$ cat src/rtl/volume_ctrl.sv
// Debounced up/down volume control with saturating counter and step pulses.
// Define VOLUME_CTRL_REPEAT_EN to compile in hold-to-repeat stepping.
module volume_ctrl #(
  parameter int WIDTH        = 4,
  parameter int DEBOUNCE     = 4,
  parameter int REPEAT_DELAY = 16,
  parameter int REPEAT_RATE  = 4,
  parameter int VOL_INIT     = 8
) (
  input  logic             clk,
  input  logic             n_reset,
  input  logic             up,
  input  logic             down,
  output logic [WIDTH-1:0] volume,
  output logic             increment,
  output logic             decrement,
  output logic             at_max,
  output logic             at_min
);

  localparam int DBW = (DEBOUNCE > 1) ? $clog2(DEBOUNCE + 1) : 1;
  localparam logic [WIDTH-1:0] VOL_MAX = '1;

  if (DEBOUNCE < 1 || REPEAT_DELAY < 2 || REPEAT_RATE < 1 ||
      VOL_INIT < 0 || VOL_INIT >= (1 << WIDTH)) begin : g_bad_params
    $error("volume_ctrl: illegal parameter combination");
  end

`ifdef VOLUME_CTRL_REPEAT_EN
  localparam int RMAX = (REPEAT_DELAY > REPEAT_RATE) ? REPEAT_DELAY : REPEAT_RATE;
  localparam int RCW  = $clog2(RMAX);

  typedef enum logic [2:0] {
    IDLE        = 3'd0,
    UP_HOLD     = 3'd1,
    DOWN_HOLD   = 3'd2,
    UP_REPEAT   = 3'd3,
    DOWN_REPEAT = 3'd4
  } state_t;

  logic [RCW-1:0] rep_cnt_q, rep_cnt_d;
`else
  typedef enum logic [1:0] {
    IDLE      = 2'd0,
    UP_HOLD   = 2'd1,
    DOWN_HOLD = 2'd2
  } state_t;
`endif

  state_t state_q, state_d;

  // Index 0 is the up button, index 1 the down button.
  logic [1:0]     sync1_q, sync1_d, sync2_q, sync2_d, filt_q, filt_d;
  logic [DBW-1:0] db_cnt_q [2];
  logic [DBW-1:0] db_cnt_d [2];

  logic [WIDTH-1:0] vol_q, vol_d;
  logic             inc_q, inc_d, dec_q, dec_d;
  logic             step_up, step_dn;
  logic             filt_up, filt_dn;

  assign filt_up = filt_q[0];
  assign filt_dn = filt_q[1];

  // The filtered level follows the synchronised one only after it has
  // disagreed for DEBOUNCE cycles in a row; any agreement restarts the count.
  always_comb begin
    sync1_d = {down, up};
    sync2_d = sync1_q;
    for (int i = 0; i < 2; i++) begin
      filt_d[i]   = filt_q[i];
      db_cnt_d[i] = db_cnt_q[i];
      if (sync2_q[i] == filt_q[i]) begin
        db_cnt_d[i] = '0;
      end else if (db_cnt_q[i] == DBW'(DEBOUNCE - 1)) begin
        filt_d[i]   = sync2_q[i];
        db_cnt_d[i] = '0;
      end else begin
        db_cnt_d[i] = db_cnt_q[i] + DBW'(1);
      end
    end
  end

  always_comb begin
    state_d = state_q;
    step_up = 1'b0;
    step_dn = 1'b0;
`ifdef VOLUME_CTRL_REPEAT_EN
    rep_cnt_d = rep_cnt_q;
`endif
    case (state_q)
      IDLE: begin
`ifdef VOLUME_CTRL_REPEAT_EN
        rep_cnt_d = '0;
`endif
        if (filt_up && !filt_dn) begin
          step_up = 1'b1;
          state_d = UP_HOLD;
        end else if (filt_dn && !filt_up) begin
          step_dn = 1'b1;
          state_d = DOWN_HOLD;
        end
      end
      UP_HOLD: begin
        if (!filt_up) begin
          state_d = IDLE;
`ifdef VOLUME_CTRL_REPEAT_EN
        end else if (rep_cnt_q == RCW'(REPEAT_DELAY - 1)) begin
          step_up   = 1'b1;
          state_d   = UP_REPEAT;
          rep_cnt_d = '0;
        end else begin
          rep_cnt_d = rep_cnt_q + RCW'(1);
`endif
        end
      end
      DOWN_HOLD: begin
        if (!filt_dn) begin
          state_d = IDLE;
`ifdef VOLUME_CTRL_REPEAT_EN
        end else if (rep_cnt_q == RCW'(REPEAT_DELAY - 1)) begin
          step_dn   = 1'b1;
          state_d   = DOWN_REPEAT;
          rep_cnt_d = '0;
        end else begin
          rep_cnt_d = rep_cnt_q + RCW'(1);
`endif
        end
      end
`ifdef VOLUME_CTRL_REPEAT_EN
      UP_REPEAT: begin
        if (!filt_up) begin
          state_d = IDLE;
        end else if (rep_cnt_q == RCW'(REPEAT_RATE - 1)) begin
          step_up   = 1'b1;
          rep_cnt_d = '0;
        end else begin
          rep_cnt_d = rep_cnt_q + RCW'(1);
        end
      end
      DOWN_REPEAT: begin
        if (!filt_dn) begin
          state_d = IDLE;
        end else if (rep_cnt_q == RCW'(REPEAT_RATE - 1)) begin
          step_dn   = 1'b1;
          rep_cnt_d = '0;
        end else begin
          rep_cnt_d = rep_cnt_q + RCW'(1);
        end
      end
`endif
      default: state_d = IDLE;
    endcase
  end

  // A step into a limit is swallowed: no pulse, volume held, FSM unaffected.
  always_comb begin
    vol_d = vol_q;
    inc_d = 1'b0;
    dec_d = 1'b0;
    if (step_up && vol_q != VOL_MAX) begin
      vol_d = vol_q + WIDTH'(1);
      inc_d = 1'b1;
    end else if (step_dn && vol_q != '0) begin
      vol_d = vol_q - WIDTH'(1);
      dec_d = 1'b1;
    end
  end

  always_ff @(posedge clk or negedge n_reset) begin
    if (!n_reset) begin
      state_q     <= IDLE;
      sync1_q     <= '0;
      sync2_q     <= '0;
      filt_q      <= '0;
      db_cnt_q[0] <= '0;
      db_cnt_q[1] <= '0;
      vol_q       <= WIDTH'(VOL_INIT);
      inc_q       <= 1'b0;
      dec_q       <= 1'b0;
`ifdef VOLUME_CTRL_REPEAT_EN
      rep_cnt_q   <= '0;
`endif
    end else begin
      state_q     <= state_d;
      sync1_q     <= sync1_d;
      sync2_q     <= sync2_d;
      filt_q      <= filt_d;
      db_cnt_q[0] <= db_cnt_d[0];
      db_cnt_q[1] <= db_cnt_d[1];
      vol_q       <= vol_d;
      inc_q       <= inc_d;
      dec_q       <= dec_d;
`ifdef VOLUME_CTRL_REPEAT_EN
      rep_cnt_q   <= rep_cnt_d;
`endif
    end
  end

  assign volume    = vol_q;
  assign increment = inc_q;
  assign decrement = dec_q;
  assign at_max    = (vol_q == VOL_MAX);
  assign at_min    = (vol_q == '0);

endmodule

$ cat config.mk
export PLATFORM = asap7
export DESIGN_NAME = volume_ctrl
export DESIGN_NICKNAME = d
export VERILOG_FILES = /design/src/rtl/volume_ctrl.sv
export SDC_FILE = /design/constraint.sdc
export NUM_CORES = 1
export LEC_CHECK = 0
export BUFFER_PORTS_ARGS = -buffer_cell BUFx2_ASAP7_75t_R
export CAP_MARGIN = 20
export CELL_PAD_IN_SITES_DETAIL_PLACEMENT = 2
export CELL_PAD_IN_SITES_GLOBAL_PLACEMENT = 2
export CORE_AREA = 1.5 1.5 7.5 7.7
export CORNER = WC
export DETAILED_ROUTE_END_ITERATION = 16
export DIE_AREA = 0 0 9 9.2
export PLACE_DENSITY = 0.79
export RECOVER_POWER = 100
export SLEW_MARGIN = 0
export SYNTH_ARGS = -nofsm -noshare
export SYNTH_HDL_FRONTEND = slang
export SYNTH_SLANG_ARGS = --single-unit
$ cat constraint.sdc
# times in ps, capacitances in fF
create_clock -name clk -period 540 [get_ports clk]
set_input_delay 81 -clock clk [delete_from_list [all_inputs] [get_ports clk]]
set_output_delay 81 -clock clk [all_outputs]
set_load 10 [all_outputs]
# == Word-level counts from Yosys, hierarchy flattened ==
# Index checks and enable logic that the tools add are counted.
# word_totals
ff_bits,20
elab_cells,59
out_inout_bits,8
# classes
eq_ne,11
n_bitwise,2
reduce_logical,13
add_sub_neg,4
n_mux,19
# op_table
cell,n
$mux W3,4
$mux W1,8
$mux W2,4
$mux W4,2
$add A3 B1 Y3 const B,2
$eq A3 B2 Y1 const B,2
$pmux W2 S3,1
$add A4 B1 Y4 const B,1
$eq A4 B4 Y1 const B,1
$logic_and A1 B1 Y1,4
$logic_not A4 Y1,1
$ne A2 B2 Y1 const B,2
$ne A4 B4 Y1 const B,1
$reduce_and A2 Y1,2
$reduce_bool A4 Y1,1
$sub A4 B1 Y4 const B,1
$ne A3 B3 Y1 const B,1
$reduce_and A3 Y1,1
$eq A1 B1 Y1,2
$eq A2 B1 Y1 const B,1
$eq A2 B2 Y1 const B,1
$logic_not A1 Y1,2
$logic_not A2 Y1,1
$not A1 Y1,2
$reduce_bool A2 Y1,1

# == Logic depth before layout (Yosys ltp) ==
# depth
word_depth,8
ltp_mapped,9
mapped_depth_nobuf,8

# == Least setup slack after synthesis ==
# OpenSTA, ideal clock, no wires.
# synth_path
path_kind,reg-to-reg
from,"register vol_q[2], in the netlist volume[2]"
to,"register vol_q[2], in the netlist volume[2]"
setup_ps,34.5
stages_incl_launch_ff,10
period_less_slack_ps,477.6
required_ps,505.5
arrival_time_ps,443.2
setup_slack_ps,62.4
path_buffers,1
path_cell_list,DFFASRHQNx1 OR4x1 AND4x2 BUFx6f INVx1 FAx1 INVx1 AND5x1 AO31x2 XNOR2x2
# synth_between
elab_chain_cells,3
# synth_lines
element,line,rtl
from (decl),57,"logic [WIDTH-1:0] vol_q, vol_d;"
from (signal assigned),178,vol_q <= WIDTH'(VOL_INIT);
from (signal assigned),191,vol_q <= vol_d;
"$sub A4 B1 Y4, or another cell as far along",165,vol_d = vol_q - WIDTH'(1);
"$mux W4, or another cell as far along",164,end else if (step_dn && vol_q != '0) begin
$mux W4 or $reduce_bool A2 Y1 (tied branches),-,
# Parallel ways exist; a longest one is shown, timed or not. The select of a mux whose other input is x is not followed.
# A chain may end at the register's enable or synchronous reset.

# == Worst setup path after layout ==
# Same ends and word-level chain as after synthesis.

==> impl_results.md <==
* Fin crit period at 485 ps
* Hold buffers post-CTS at 0
* Most used DFF post-synth: DFFASRHQNx1
* Layout Cell Area excl Fill at 16.4 µm²
* PwrDens at 9690 nW/µm²
* Worst Reg-to-Reg Cells at 8
* Setup Crit Path Kind: reg -> reg
* Tightest Pin Transition at 138 ps
* Highest routed layer: M5
* Final Cycle Share at 89.8%
* M3 WL post-DR at 114 µm
* Post-synth ARST share at 100%
* DP Area at 16.2 µm²
* # H-tree levels at 1
* I/O pin cnt at 12
* Post-route setup TNS at 0 ps
* Final Setup Violations at 0
* Worst VDD drop at 2.22 mV
* Core footprint at 35.3 µm²
* Syn_area_per_cell at 0.160 µm²
* Yosys warnings at 1
* Post-synthesis cell area at 13.5 µm²
* Cells after Synth at 84
* Root Buffer Master: BUFx2
* Leakage at 129 nW
* Power, Total at 0.159 mW
* WP data required at 588 ps
* Vias at 755
* M4 wire length at 12 µm
* M2 WL at 88 µm
* DRC at 0
* Die H at 9.20 µm
* Final nets at 122
* Critical path peak fanout at 5
* Row count at 22
* CTS-repair resized insts at 0
* Post-DP HPWL at 180 µm
* Worst reg-to-reg setup slack at 55 ps
* ANT nets after route at 0
* Reg-to-Reg End: volume[2]
* Post-synth top cells: DFFASRHQNx1, INVx1, AND2x2
* CTS buffer count at 3
* Share of layout cells above drive strength 1 at 32.2%
* Netlist cell types at 25
* RSZ-0062 raised after global routing: no
* Worst Hold Depth at 1
* Pre-Repair DR Iteration Count at 2
* Outcome: completed
* Slew Viols, Final at 0
* Clock Path Buffers at 2
* Post-Route Utilization at 46.4%
* Layout area overhead at 21.4%
* GRT overflow at 0
* Die Footprint at 82.8 µm²
* Placer Congestion at 0.468
* Postcts setup bufs at 0
* Max Cap Viol at 0
* TritonCTS Sinks at 20
* Worst-Skew Late Latency at 67 ps
* Final WL at 219 µm
* Yosys top cell by area: DFFASRHQNx1
* Reg2reg start: volume[2]
* Register area share after synthesis at 56.3%
* Diode count at 0
* Number of global-route vias before repair at 805
* Pin count of the biggest net entering global routing at 21
* Die W at 9 µm
* Drt wl/cell at 1.38 µm
* Initial Util at 38.2%
* Clock Skew at 6.09 ps
* Gr usage total at 3.55%
* FF+latch count, synth at 20
* TritonCTS clock tree: done
* Max-slew headroom at 56.9%
* DRT iter0 DRCs at 11
* Synth top area cells: DFFASRHQNx1, INVx1, XOR2x2
* Min-Delay Startpoint: down
* FMAX at 2060 MHz
* CP startpoint kind: flop
* Arr. time, crit path at 532 ps
* Drt via density at 4.75
* Hold Crit Class: in -> reg
* Setup crit end kind: flop
* Hold worst-path end: sync1_q[1]
* Share of the synthesized area in the top cell type at 56.3%
* Port Buffers at 11
* Clk slew on worst S/H paths at 50 ps
* First-pass GRT wire length at 375 µm
* Hold Vio Cnt, Final at 0
[cell usage in the layout, fill, tap and decap left out, types with 2 or more instances in the layout]
cell type and instances:
INVx1 20, NOR2x1 2, AOI21x1 3, AO21x1 2, OR3x1 2, AND4x1 2
DFFASRHQNx1 20, AND2x2 7, TIEHIx1 20, XOR2x2 4, OA211x2 4, BUFx2 17
[power by group]
| part | switching (mW) | internal, mW | total, mW | leakage [nW] |
|---|---|---|---|---|
| clock | 0.00977 | 0.00451 | 0.0143 | 2.83 |
| combinational | 0.0513 | 0.0374 | 0.0888 | 79.4 |
| sequential | 0.00877 | 0.0467 | 0.0555 | 46.6 |
| total | 0.0698 | 0.0886 | 0.159 | 129 |
[critical path: stages (launching register included)]
cell         delay [ps]
DFFASRHQNx1         123
OR4x1                76
AND4x1               45
INVx1                26
FAx1                 39
INVx1                21
AND5x1               63
AO31x2               39
XNOR2x2              33
[flip-flops by register name, indices dropped and copies added, names as in the netlist]
name and cells:
db_cnt_q 6, state_q 2, increment 1, volume 4
sync1_q 2, decrement 1, sync2_q 2, filt_q 2
[worst max-delay path by stage]
stage	from	endpoint	slack (ps)	depth (start not counted)
floorplan	volume[2]	volume[2]	62	9
global placement	volume[2]	volume[2]	76	8
detailed placement	volume[2]	volume[2]	64	8
CTS	volume[0]	at_min	56	5
global route	volume[2]	volume[2]	36	8
finish	volume[2]	volume[2]	55	8
[routing by layer]
| metal | track usage, % | vias to the layer above |
|---|---|---|
| M7 | 0 | - |
| M6 | 0 | 0 |
| M5 | 1.30 | 0 |
| M4 | 1.37 | 4 |
| M3 | 7.58 | 14 |
| M2 | 6.97 | 439 |
| M1 | - | 298 |
[final cells by class]
| type | count | area (µm²) |
|---|---|---|
| Multi-Input combinational cell | 38 | 4.51 |
| Tap cell | 44 | 1.28 |
| Tie cell | 20 | 0.875 |
| Inverter | 20 | 0.875 |
| Clock buffer | 3 | 0.219 |
| Sequential cell | 20 | 7.58 |
| Fill cell | 241 | 18.9 |
| Timing Repair Buffer | 14 | 1.02 |
[through the flow]
step / instances / setup WS, ps / hold WS [ps]
detailed placement: 156 / 64.3 / 69.9
global route: 159 / 35.5 / 1.26
floorplan: 103 / 62.4 / 38.2
finish: 159 / 55.1 / 5.36
global placement: 156 / 76.4 / 68.5
CTS: 159 / 55.9 / 3.56
[logic make-up (layout without fill, tap and decap cells)]
| family | Yosys count | after routing | share of synthesized area [%] |
|---|---|---|---|
| buffers and inverters | 25 | 37 | 9.74 |
| flip-flops | 20 | 20 | 56.3 |
| AND/OR/NAND/NOR | 19 | 19 | 13.7 |
| AO/OA/AOI/OAI | 12 | 12 | 11.1 |
| XOR/XNOR | 6 | 6 | 7.25 |
| adder cells (fa/ha/maj) | 1 | 1 | 1.52 |
| other | 1 | 20 | 0.325 |
No activity file was read; power rests on OpenSTA's default activity.
